$ cat config.mk
export PLATFORM = asap7
export DESIGN_NAME = fpu_addsub_seq_flat
export DESIGN_NICKNAME = d
export VERILOG_FILES = /design/src/rtl/fpu_addsub_seq_if.sv /design/src/rtl/fpu_addsub_seq.sv /design/src/flat_wrapper.sv
export SDC_FILE = /design/constraint.sdc
export NUM_CORES = 1
export LEC_CHECK = 0
export BUFFER_PORTS_ARGS = -buffer_cell BUFx2_ASAP7_75t_R
export CAP_MARGIN = 0
export CORE_UTILIZATION = 63
export CORNER = BC
export CTS_CLUSTER_DIAMETER = 50
export DETAILED_ROUTE_END_ITERATION = 10
export PLACE_DENSITY = 0.86
export SLEW_MARGIN = 5
export SYNTH_ARGS = -nofsm -noshare
export SYNTH_HDL_FRONTEND = slang
export SYNTH_SLANG_ARGS = --single-unit
$ cat constraint.sdc
# times in ps, capacitances in fF
create_clock -name clk -period 520 [get_ports clk]
set_clock_uncertainty 20 [all_clocks]
set_input_delay 26 -clock clk [delete_from_list [all_inputs] [get_ports clk]]
set_output_delay 26 -clock clk [all_outputs]
set_load 1 [all_outputs]
$ cat src/rtl/fpu_addsub_seq_if.sv
// Handshake and operand/result bundle between the multicycle controller and the FP add/sub unit.
interface fpu_addsub_seq_if #(
  parameter int EXP_W  = 8,
  parameter int FRAC_W = 23
);
  localparam int W = 1 + EXP_W + FRAC_W;

  logic         start;
  logic         op;
  logic [W-1:0] a;
  logic [W-1:0] b;
  logic         busy;
  logic         done;
  logic [W-1:0] result;
  logic [3:0]   flags;

  modport master (output start, op, a, b, input busy, done, result, flags);
  modport slave  (input start, op, a, b, output busy, done, result, flags);
endinterface

$ cat src/rtl/fpu_addsub_seq.sv
// Multicycle IEEE-754-style add/sub: ALIGN -> ADD -> NORM (1 shift/cycle) -> ROUND, RNE, no denormals.
module fpu_addsub_seq #(
  parameter int EXP_W  = 8,
  parameter int FRAC_W = 23
) (
  input  logic             clk,
  input  logic             reset,
  fpu_addsub_seq_if.slave  bus
);
  localparam int W  = 1 + EXP_W + FRAC_W;
  localparam int MW = FRAC_W + 5;  // carry, hidden, fraction, G, R, S
  localparam logic [EXP_W-1:0] EMAX   = '1;
  localparam logic [EXP_W-1:0] SH_MAX = EXP_W'(FRAC_W + 3);
  localparam logic [EXP_W-1:0] EONE   = EXP_W'(1);

  typedef enum logic [2:0] {IDLE, ALIGN, ADD, NORM, ROUND, DONE} state_t;
  state_t state, state_n;

  logic [W-1:0]     a_r, b_r, result_r;
  logic [3:0]       flags_r;
  logic             sgn, sub;
  logic [EXP_W-1:0] exp_r;
  logic [MW-1:0]    mx, my, m;

  logic             sa, sb;
  logic [EXP_W-1:0] ea, eb;
  logic [FRAC_W-1:0] fa, fb;
  assign {sa, ea, fa} = a_r;
  assign {sb, eb, fb} = b_r;

  logic a_zero, b_zero, a_inf, b_inf, a_nan, b_nan;
  logic is_nan, is_inf, both_zero, special;
  assign a_zero    = (ea == '0);
  assign b_zero    = (eb == '0);
  assign a_inf     = (ea == EMAX) && (fa == '0);
  assign b_inf     = (eb == EMAX) && (fb == '0);
  assign a_nan     = (ea == EMAX) && (fa != '0);
  assign b_nan     = (eb == EMAX) && (fb != '0);
  assign is_nan    = a_nan | b_nan | (a_inf & b_inf & (sa ^ sb));
  assign is_inf    = a_inf | b_inf;
  assign both_zero = a_zero & b_zero;
  assign special   = is_nan | is_inf | a_zero | b_zero;

  // exponent-then-fraction ordering is just an unsigned compare of the magnitude bits
  logic              a_big;
  logic [EXP_W-1:0]  e_big, e_sml, shamt;
  logic [FRAC_W-1:0] f_big, f_sml;
  logic [MW-1:0]     m_sml, al_sml;
  logic [2*MW-1:0]   sh;
  assign a_big  = (a_r[W-2:0] >= b_r[W-2:0]);
  assign e_big  = a_big ? ea : eb;
  assign e_sml  = a_big ? eb : ea;
  assign f_big  = a_big ? fa : fb;
  assign f_sml  = a_big ? fb : fa;
  assign shamt  = e_big - e_sml;
  assign m_sml  = {2'b01, f_sml, 3'b000};
  assign sh     = {m_sml, {MW{1'b0}}} >> shamt;
  assign al_sml = (shamt >= SH_MAX) ? MW'(1)
                                    : (sh[2*MW-1:MW] | MW'(|sh[MW-1:0]));

  logic [MW-1:0] sum;
  assign sum = sub ? (mx - my) : (mx + my);

  // hidden bit is always set on entry to ROUND, so a carry out means the fraction was all ones
  logic              inc, rcarry;
  logic [FRAC_W-1:0] rfrac;
  logic [EXP_W-1:0]  exp_inc;
  assign inc     = m[2] & (m[1] | m[0] | m[3]);
  assign rfrac   = m[MW-3:3] + FRAC_W'(inc);
  assign rcarry  = (&m[MW-3:3]) & inc;
  assign exp_inc = exp_r + EONE;

  always_comb begin
    state_n = state;
    case (state)
      IDLE:  if (bus.start) state_n = ALIGN;
      ALIGN: state_n = special ? DONE : ADD;
      ADD:   state_n = (sub && sum == '0) ? DONE : NORM;
      NORM: begin
        if (m[MW-1])       state_n = ROUND;
        else if (!m[MW-2]) state_n = (exp_r > EONE) ? NORM : DONE;
        else               state_n = ROUND;
      end
      ROUND: state_n = DONE;
      DONE:  state_n = IDLE;
      default: state_n = IDLE;
    endcase
  end

  always_ff @(posedge clk) begin
    if (reset) begin
      state    <= IDLE;
      result_r <= '0;
      flags_r  <= '0;
      a_r      <= '0;
      b_r      <= '0;
      sgn      <= 1'b0;
      sub      <= 1'b0;
      exp_r    <= '0;
      mx       <= '0;
      my       <= '0;
      m        <= '0;
    end else begin
      state <= state_n;
      case (state)
        IDLE: if (bus.start) begin
          a_r <= bus.a;
          b_r <= {bus.b[W-1] ^ bus.op, bus.b[W-2:0]};
        end
        ALIGN: begin
          if (is_nan) begin
            result_r <= {1'b0, EMAX, 1'b1, {(FRAC_W-1){1'b0}}};
            flags_r  <= 4'b1000;
          end else if (is_inf) begin
            result_r <= a_inf ? a_r : b_r;
            flags_r  <= 4'b0000;
          end else if (both_zero) begin
            result_r <= {sa & sb, {(W-1){1'b0}}};
            flags_r  <= 4'b0001;
          end else if (a_zero || b_zero) begin
            result_r <= a_zero ? b_r : a_r;
            flags_r  <= 4'b0000;
          end else begin
            sgn   <= a_big ? sa : sb;
            sub   <= sa ^ sb;
            exp_r <= e_big;
            mx    <= {2'b01, f_big, 3'b000};
            my    <= al_sml;
          end
        end
        ADD: begin
          if (sub && sum == '0) begin
            result_r <= '0;
            flags_r  <= 4'b0001;
          end else begin
            m <= sum;
          end
        end
        NORM: begin
          if (m[MW-1]) begin
            m     <= {1'b0, m[MW-1:2], m[1] | m[0]};
            exp_r <= exp_inc;
          end else if (!m[MW-2]) begin
            if (exp_r > EONE) begin
              m     <= m << 1;
              exp_r <= exp_r - EONE;
            end else begin
              result_r <= {sgn, {(W-1){1'b0}}};
              flags_r  <= 4'b0011;
            end
          end
        end
        ROUND: begin
          if (exp_r == EMAX || (rcarry && exp_inc == EMAX)) begin
            result_r <= {sgn, EMAX, {FRAC_W{1'b0}}};
            flags_r  <= 4'b0100;
          end else begin
            result_r <= {sgn, rcarry ? exp_inc : exp_r, rfrac};
            flags_r  <= 4'b0000;
          end
        end
        default: ;
      endcase
    end
  end

  assign bus.busy   = (state != IDLE);
  assign bus.done   = (state == DONE);
  assign bus.result = result_r;
  assign bus.flags  = flags_r;
endmodule

$ cat src/flat_wrapper.sv
// flat-port wrapper written by rule: the top's interface ports become plain ports
module fpu_addsub_seq_flat 
#(
  parameter int EXP_W  = 8,
  parameter int FRAC_W = 23
)
  (clk, reset, bus_start, bus_op, bus_a, bus_b, bus_busy, bus_done, bus_result, bus_flags);
  fpu_addsub_seq_if #(.EXP_W(EXP_W), .FRAC_W(FRAC_W)) bus_i ();
  input  logic clk;
  input  logic reset;
  input wire logic [$bits(bus_i.start)-1:0] bus_start;
  input wire logic [$bits(bus_i.op)-1:0] bus_op;
  input wire logic [$bits(bus_i.a)-1:0] bus_a;
  input wire logic [$bits(bus_i.b)-1:0] bus_b;
  output wire logic [$bits(bus_i.busy)-1:0] bus_busy;
  output wire logic [$bits(bus_i.done)-1:0] bus_done;
  output wire logic [$bits(bus_i.result)-1:0] bus_result;
  output wire logic [$bits(bus_i.flags)-1:0] bus_flags;
  assign bus_i.start = bus_start;
  assign bus_i.op = bus_op;
  assign bus_i.a = bus_a;
  assign bus_i.b = bus_b;
  assign bus_busy = bus_i.busy;
  assign bus_done = bus_i.done;
  assign bus_result = bus_i.result;
  assign bus_flags = bus_i.flags;
  fpu_addsub_seq #(.EXP_W(EXP_W), .FRAC_W(FRAC_W)) u_core (.clk(clk), .reset(reset), .bus(bus_i));
endmodule
==> impl_metrics.ini, run 1 <==
[floorplanning]
start_util_pct = 63.6
die_area_um2 = 478
coreArea_um2 = 391
dieHeight_um = 21.9
num_io_pins = 106
rows = 73
die_w_um = 21.9

[setup_path]
required_ps = 564
path_buf_inv = 2
worstPathCellList = XOR2x2 > INVx2 > AND3x1 > AND5x2 > AND4x2 > AOI221x1 > AO21x2 > OR4x1 > OA211x2 > AO21x2 > BUFx6f > AND2x4 > OA21x2 > OR5x1 > OA31x2 > OR4x1 > AO32x1
start_kind = register
arrival_ps = 563
path_delay_family = simple AND/OR/NAND/NOR gates
endpoint_kind = register
path_max_fanout = 14
crit_start = u_core.b_r[27]
r2r_start = u_core.b_r[27]
slowest_stage = DFFHQNx2
path_class = register to register
max_stage_delay_ps = 51

[power]
p_leak_nw = 189
p_seq_share_pct = 16.6
vdd_drop_max_uv = 9510
p_switching_mw = 2.75
power-per-cell-area_mw_per_mm2 = 22000
power.share.clock_pct = 8.3
p_int_mw = 3.41
p_comb_share_pct = 75.1
power_mw = 6.16
swShare_pct = 44.6

[cts]
cts.sinks = 192
path_clk_slew_ps = 15
clockBufferDepth = 2
clkLatencyLatePin_ps = 71
cts_tree = built
cts_root_buf = BUFx4
cts_buffers = 17
cts_max_level = 4

[synthesis]
yosys-top-cells-area = DFFHQNx1, OA211x2, AO21x1, NAND2x1, BUFx2
avgSynthCellArea_um2 = 0.116
synth_ff_type = DFFHQNx1
synth_top_cell_by_area = DFFHQNx1
seq_area_frac_synth_pct = 22.5
yosys_warnings = 1
netlist_area_um2 = 249
async_reset_ff_share_pct = 0
syn_inst = 2139
syn_nets = 2208
synth_seq_cells = 192
ys_types = 47
synth.top_cell.area_share_pct = 22.5

[timing]
tightest_slew_ps = 218
setup_viol = 0
final.setup.worst_slack_ps = 1.26
tns_ps = 0
min_period_over_period_pct = 99.8
post-route-min-period_ps = 519
finalHoldViolCount = 0
maxSlewViolCount = 0
max_freq_mhz = 1930
slew_headroom_pct = 32.0

[run]
cap_viol_max_count = 0

[global_route]
grt.overflow.total = 0
grt_usage_pct = 17.3
grt_pass1_vias = 19800
grt_max_degree = 71
grt_pass1_wl_um = 10700

[place]
dp_cells = 2263
postPlaceCellArea_um2 = 252
preCtsSetupSlack_ps = 9.90
port-buffer-count = 105
gp_congestion = 0.623
dp_hpwl_um = 4720

[drt]
vias = 23100
wl_per_cell_um = 2.86
vias_per_cell = 8.98
dr.pass1.iters = 4
drt-initial-drc-count = 714
ant_nets = 0
drc = 0
finalWirelength_um = 7360

[final_layout]
fin_area_um2 = 280
final_cells = 2570
area_growth_syn_to_layout_pct = 12.6
drive_above_1_share_pct = 45.3
num_antenna_cells = 0
nNetsFinal = 2480

[worst_hold_path]
hp-start = bus_a[28]
hp-class = input pin to register

[status]
status = complete, no violations
[path summary, 6_finish.rpt]
kind	to	depth (start not counted)	slack (ps)
setup reg to reg	u_core.my[0]	17	1
setup / recovery	u_core.my[0]	17	1
hold reg to reg	u_core.bus.flags[1]	1	17
hold / removal	u_core.a_r[28]	6	3
[per-stage QoR]
step           utilization (%)  hold slack (ps)
4_1_cts                   71.2             2.17
5_1_grt                   71.6             1.16
3_5_place_dp              64.6             16.1
6_report                  71.6             2.87
2_1_floorplan                -             15.1
3_3_place_gp              64.6             16.3
[layer usage]
metal  up-vias  global-route usage (%)  wire [um]  part of all wire (%)
M3        2673                    36.5       3690                    50
M7           -                       0          0                     0
M5          16                    4.51        310                   4.2
M6           0                       0         13                  0.18
M1        8236                       -          -                     -
M4         382                    6.39       1270                    17
M2       11800                    36.6       2070                    28
[Yosys cell counts, types with 34 or more instances]
cell      number
INVx1        179
XNOR2x2       62
AND2x2        87
OR3x1        157
MAJx2         42
AO32x1        42
OA211x2      208
DFFHQNx1     192
BUFx2        197
OR2x2         43
NAND2x1      201
AOI211x1      34
NOR2x1        39
AO21x1       213
AND3x1        79
OA21x2        70
[power groups by stage]
| stage | clock network [mW] | logic, mW | registers (mW) |
|---|---|---|---|
| after detailed placement | 0 | 4.33 | 1.03 |
| after floorplan | 0 | 3.95 | 0.950 |
| after global routing | 0.520 | 4.72 | 1.03 |
| after CTS | 0.503 | 4.42 | 1.01 |
| final | 0.509 | 4.63 | 1.02 |
| after global placement | 0 | 4.30 | 1.03 |
[state kept, by name, indices dropped and copies added (netlist names)]
register           count
u_core.a_r            32
u_core.b_r            32
u_core.bus.result     32
u_core.m              28
u_core.my             27
u_core.mx             24
u_core.exp_r           8
u_core.bus.flags       4
u_core.state           3
u_core.sgn             1
u_core.sub             1
[area by class of cell]
class / instances / area (um2)
Multi-Input combinational cell: 1562 / 170
Fill cell: 1667 / 111
Sequential cell: 192 / 56.1
Timing Repair Buffer: 458 / 35.3
Inverter: 180 / 7.93
Clock buffer: 21 / 4.43
Tap cell: 146 / 4.26
Clock inverter: 11 / 2.10
[timing repair]
action                                 CTS  global route
hold buffers                           261             0
setup endpoints to repair                0            31
endpoints found under the hold margin   82             0
setup buffers                            0            11
gates resized for setup                  0            17
[placed cells by master (no fill, tap or decap), types with 6 or more instances in the layout]
| cell type | instances |
|---|---|
| NAND3x1 | 7 |
| MAJx2 | 42 |
| AND4x1 | 31 |
| AND2x2 | 87 |
| AO221x1 | 7 |
| AO211x2 | 7 |
| BUFx3 | 82 |
| BUFx2 | 367 |
| AND5x1 | 7 |
| AO31x2 | 11 |
| OA21x2 | 70 |
| OR4x1 | 28 |
| AOI21x1 | 30 |
| OAI22x1 | 17 |
| AND3x1 | 79 |
| OR3x1 | 157 |
| NAND2x1 | 200 |
| AO21x1 | 211 |
| AO22x1 | 26 |
| OAI21x1 | 23 |
| NOR2x1 | 39 |
| DFFHQNx1 | 186 |
| OR2x2 | 42 |
| DFFHQNx2 | 6 |
| OA31x2 | 8 |
| XNOR2x2 | 62 |
| AOI22x1 | 6 |
| BUFx6f | 7 |
| BUFx10 | 17 |
| AOI211x1 | 34 |
| OR5x1 | 10 |
| AO32x1 | 42 |
| XOR2x2 | 31 |
| OA22x2 | 8 |
| OA211x2 | 208 |
| INVx1 | 176 |
| OA222x2 | 8 |
[worst register-to-register path, stage by stage (launching register included)]
cell and delay (ps):
DFFHQNx2 51, XOR2x2 31, INVx2 10, AND3x1 24, AND5x2 29, AND4x2 35, AOI221x1 25, AO21x2 29
OR4x1 26, OA211x2 30, AO21x2 30, BUFx6f 27, AND2x4 25, OA21x2 16, OR5x1 38, OA31x2 19
OR4x1 24, AO32x1 23
[kinds of logic after synthesis]
| group | count (synthesis) | share of synthesized area (%) |
|---|---|---|
| xor+xnor | 94 | 6.07 |
| buf+inv | 387 | 9.40 |
| fa+ha+maj | 43 | 2.30 |
| flops | 192 | 22.5 |
| compound gates | 726 | 34.2 |
| simple gates | 697 | 25.5 |
Note: power is estimated with default switching activity, not from simulation.
==> inputs of run 2 (changes only) <==
--- a/config.mk
+++ b/config.mk
@@ -7,11 +7,14 @@
 export LEC_CHECK = 0
 export BUFFER_PORTS_ARGS = -buffer_cell BUFx2_ASAP7_75t_R
 export CAP_MARGIN = 0
-export CORE_UTILIZATION = 63
+export CELL_PAD_IN_SITES_DETAIL_PLACEMENT = 0
+export CELL_PAD_IN_SITES_GLOBAL_PLACEMENT = 1
+export CORE_ASPECT_RATIO = 1.75
+export CORE_UTILIZATION = 49
 export CORNER = BC
 export CTS_CLUSTER_DIAMETER = 50
 export DETAILED_ROUTE_END_ITERATION = 10
-export PLACE_DENSITY = 0.86
+export PLACE_DENSITY = 0.85
 export SLEW_MARGIN = 5
 export SYNTH_ARGS = -nofsm -noshare
 export SYNTH_HDL_FRONTEND = slang
==> run 2 against run 1 <==
Sequential cell count unchanged. Critical endpoint unchanged. Die area up 27%. Critical path depth up 1.
==> impl_metrics.ini, run 2 (same netlist as run 1, synthesis figures left out) <==
[status]
status = complete, no violations

[place]
gp_congestion = 0.660
dp_hpwl_um = 5510
preCtsSetupSlack_ps = 15.3
postPlaceCellArea_um2 = 258
dp_cells = 2371
port-buffer-count = 105

[power]
p_leak_nw = 193
vdd_drop_max_uv = 7720
power-per-cell-area_mw_per_mm2 = 22000
power_mw = 6.28

[timing]
tightest_slew_ps = 292
post-route-min-period_ps = 514
final.setup.worst_slack_ps = 6.16
maxSlewViolCount = 0
max_freq_mhz = 1950
setup_viol = 0
tns_ps = 0
finalHoldViolCount = 0
min_period_over_period_pct = 98.8
hold_ws_ps = 4.74
rsz0062_at_grt = false
slew_headroom_pct = 8.72

[drt]
drc = 0
drt-initial-drc-count = 540
ant_nets = 0
finalWirelength_um = 7220
maxUsedRoutingLayer = M5
wl_per_cell_um = 2.71
m3WireLength_um = 4080
dr.pass1.iters = 6
wl_m2_um = 2160
vias_per_cell = 8.19
vias = 21800
wl_m4_um = 584

[final_layout]
num_antenna_cells = 0
nNetsFinal = 2503
fin_area_um2 = 286
final_cells = 2667
drive_above_1_share_pct = 45.5
post-route-util_pct = 56.8
final_common_cell = BUFx2
area_growth_syn_to_layout_pct = 15.1
final_cell_mix = BUFx2, AO21x1, OA211x2, NAND2x1, DFFHQNx1

[floorplanning]
dieHeight_um = 31.8
coreArea_um2 = 504
rows = 110
start_util_pct = 49.4
num_io_pins = 106
die_w_um = 19.0
die_area_um2 = 605

[cts]
cts.sinks = 192
clkLatencyLatePin_ps = 69
clockBufferDepth = 2
cts_max_level = 4
cts_root_buf = BUFx8
cts_tree = built
cts_buffers = 17
path_clk_slew_ps = 17

[global_route]
grt_pass1_wl_um = 10700
grt.overflow.total = 0
grt_pass1_vias = 20000
grt_max_degree = 82
grt_usage_pct = 14.1

[worst_hold_path]
hp-class = input pin to register
hold_end = u_core.a_r[23]
hp-start = bus_a[23]
hold_depth = 6

[setup_path]
arrival_ps = 550
r2r_setup_slack_ps = 6
crit_start = u_core.b_r[28]
required_ps = 556
r2r-end = u_core.my[0]
start_kind = register
path_class = register to register
endpoint_kind = register
r2r_cells = 18
path_max_fanout = 13
r2r_start = u_core.b_r[28]

[run]
cap_viol_max_count = 0
## run 2: metal layers
| layer | GRT usage [%] | vias up |
|---|---|---|
| M4 | 2.78 | 202 |
| M6 | 0 | 0 |
| M3 | 34.0 | 1328 |
| M2 | 25.2 | 12000 |
| M1 | - | 8278 |
| M5 | 5.52 | 0 |
| M7 | 0 | - |
## run 2: what timing repair did
action | CTS | global route
hold endpoints to repair | 79 | 0
hold buffers | 260 | 0
setup endpoints to repair | 0 | 1
gates resized for setup | 0 | 1
setup buffers | 0 | 4
## run 2: final cells by class
type,count,area [um2]
Inverter,180,7.90
Fill cell,2506,218
Timing Repair Buffer,483,37.6
Tap cell,220,6.42
Multi-Input combinational cell,1560,169
Sequential cell,192,56.0
Clock inverter,10,2.62
Clock buffer,22,6.20
## run 2: worst max-delay path: stages, from the launching register on
cell      delay (ps)
DFFHQNx1          40
BUFx3             20
INVx1             21
NAND2x1           16
AO222x2           32
AO22x1            33
AO21x1            22
AO211x2           20
AO21x2            21
OR4x1             26
OA211x2           30
AO21x2            30
BUFx6f            23
AND3x1            17
OA21x2            19
OR5x1             38
OA31x2            19
OR4x1             24
AO32x1            23
## run 2: where the power goes
part / total [mW] / switching [mW] / leakage (nW) / internal [mW]
clock: 0.633 / 0.271 / 7.25 / 0.361
sequential: 1.01 / 0.185 / 31.3 / 0.821
combinational: 4.65 / 2.31 / 155 / 2.34
## run 2: worst max path at each step
| stage | slack, ps | endpoint | cells past startpoint |
|---|---|---|---|
| final | 6 | u_core.my[0] | 18 |
| after global placement | 20 | u_core.my[0] | 18 |
| after CTS | 10 | u_core.my[0] | 18 |
| after global routing | 0.6 | u_core.my[0] | 17 |
| after floorplan | 38 | u_core.m[19] | 18 |
| after detailed placement | 15 | u_core.my[0] | 17 |
==> inputs of run 3 (changes only) <==
==> constraint.sdc (replaced) <==
# times in ps, capacitances in fF
create_clock -name clk -period 590 [get_ports clk]
set_clock_uncertainty 20 [all_clocks]
set_input_delay 29.5 -clock clk [delete_from_list [all_inputs] [get_ports clk]]
set_output_delay 29.5 -clock clk [all_outputs]
set_load 0.5 [all_outputs]
==> run 3 against run 2 <==
Clock-buffer cell count down 2. Global-route usage about the same. Non-clock buffer count down 83. Sequential share of layout area up 0.50 points. Clock power down 9.2%. Utilization down 1.4 points. Critical path depth down 1. Critical endpoint unchanged. Largest cell class unchanged.
==> impl_metrics.ini, run 3 (same netlist as run 1, synthesis figures left out) <==
[setup_path]
required_ps = 629
start_kind = register
endpoint = u_core.my[0]
max_stage_delay_ps = 63
path_buf_inv = 2
crit_start = u_core.a_r[27]
r2r_cells = 17
path_delay_family = simple AND/OR/NAND/NOR gates
path_class = register to register
r2r_setup_slack_ps = 34
path_max_fanout = 44
slowest_stage = DFFHQNx1
r2r-end = u_core.my[0]
crit_cells = 17
worstPathCellList = XOR2x2 > INVx2 > AND3x1 > AND5x2 > AND4x2 > AO211x2 > BUFx6f > NAND2x1 > OA211x2 > OR3x1 > AND3x1 > OA211x2 > AO21x1 > OR4x1 > OA31x2 > OR4x1 > AO32x1
arrival_ps = 595
endpoint_kind = register
r2r_start = u_core.a_r[27]

[drt]
vias_per_cell = 8.22
finalWirelength_um = 7180
drc = 0
dr.pass1.iters = 5
drt-initial-drc-count = 442
vias = 21300
ant_nets = 0
wl_per_cell_um = 2.78

[cts]
cts_tree = built
path_clk_slew_ps = 16
cts_max_level = 4
cts_root_buf = BUFx8
cts_buffers = 17
cts_resized = 0
clockBufferDepth = 2
clkLatencyLatePin_ps = 66
cts.sinks = 192

[floorplanning]
dieHeight_um = 31.8
die_w_um = 19.0
start_util_pct = 49.4
coreArea_um2 = 504
rows = 110
die_area_um2 = 605
num_io_pins = 106

[timing]
post-route-min-period_ps = 556
maxSlewViolCount = 0
rsz0062_at_grt = false
max_freq_mhz = 1800
slew_headroom_pct = 24.0
min_period_over_period_pct = 94.2
tns_ps = 0
finalHoldViolCount = 0
tightest_slew_ps = 243
setup_viol = 0

[final_layout]
final_cell_mix = BUFx2, AO21x1, OA211x2, NAND2x1, DFFHQNx1
area_growth_syn_to_layout_pct = 12.2
nNetsFinal = 2420
num_antenna_cells = 0
drive_above_1_share_pct = 43.5
final_common_cell = BUFx2

[global_route]
grt_usage_pct = 14.1
grt.overflow.total = 0
grt_pass1_wl_um = 10700
grt_pass1_vias = 19500
grt_max_degree = 65

[power]
p_leak_nw = 185
power-per-cell-area_mw_per_mm2 = 19500
power_mw = 5.44
vdd_drop_max_uv = 5670

[run]
cap_viol_max_count = 0

[status]
status = complete, no violations

[place]
gp_congestion = 0.692
port-buffer-count = 105
dp_hpwl_um = 5440

[worst_hold_path]
hp-class = input pin to register
==> run 3: worst register-to-register path, stage delays in order, from the launching register on <==
cell and delay [ps]:
DFFHQNx1 63, XOR2x2 35, INVx2 9, AND3x1 22
AND5x2 27, AND4x2 34, AO211x2 52, BUFx6f 38
NAND2x1 32, OA211x2 29, OR3x1 24, AND3x1 15
OA211x2 27, AO21x1 23, OR4x1 32, OA31x2 18
OR4x1 25, AO32x1 24
==> run 3: worst min path at each step <==
| stage | from | endpoint | slack (ps) | cells after the start |
|---|---|---|---|---|
| finish | reset | u_core.bus.flags[3] | 10 | 5 |
| global route | bus_a[24] | u_core.a_r[24] | 8 | 6 |
| CTS | bus_a[28] | u_core.a_r[28] | 4 | 6 |
| detailed placement | u_core.bus.flags[1] | u_core.bus.flags[1] | 17 | 1 |
| global placement | u_core.bus.flags[1] | u_core.bus.flags[1] | 17 | 1 |
| floorplan | u_core.bus.flags[1] | u_core.bus.flags[1] | 15 | 1 |
==> run 3: cell type report <==
cell class | count | area, um2
flip-flops and latches | 192 | 56.0
fillers | 2491 | 225
multi-input cells | 1560 | 169
repair buffers | 400 | 29.9
inverters | 180 | 7.90
well taps | 220 | 6.42
clock inverters | 12 | 3.11
clock buffers | 20 | 6.21
==> run 3: timing repair <==
action,CTS,global route
endpoints found under the setup margin,0,0
setup buffers,0,0
hold buffers,260,0
hold endpoints to repair,81,0
==> run 3: per-stage QoR <==
step | instance area [um2] | setup WS (ps) | std cells | utilization [%] | hold slack (ps)
floorplan | 249 | 108 | 2139 | - | 15.1
global placement | 250 | 47.7 | 2291 | 49.7 | 17.0
detailed placement | 250 | 42.3 | 2291 | 49.7 | 16.6
CTS | 279 | 33.3 | 2583 | 55.3 | 3.55
global route | 279 | 26.0 | 2584 | 55.4 | 8.12
finish | 279 | 34.2 | 2584 | 55.4 | 10.4
==> run 3: power breakdown <==
| group | internal (mW) | leakage (nW) | switching, mW | total, mW |
|---|---|---|---|---|
| clock network | 0.327 | 7.56 | 0.249 | 0.575 |
| registers | 0.724 | 31.3 | 0.205 | 0.929 |
| logic | 1.96 | 146 | 1.98 | 3.93 |
==> run 3: routing by layer <==
| layer | vias to the layer above | wire, um | global-route usage (%) |
|---|---|---|---|
| M7 | - | 1 | 0 |
| M6 | 2 | 0 | 0 |
| M5 | 2 | 352 | 5.10 |
| M4 | 177 | 606 | 3.07 |
| M3 | 1291 | 4070 | 34.2 |
| M2 | 11700 | 2150 | 25.1 |
| M1 | 8112 | - | - |
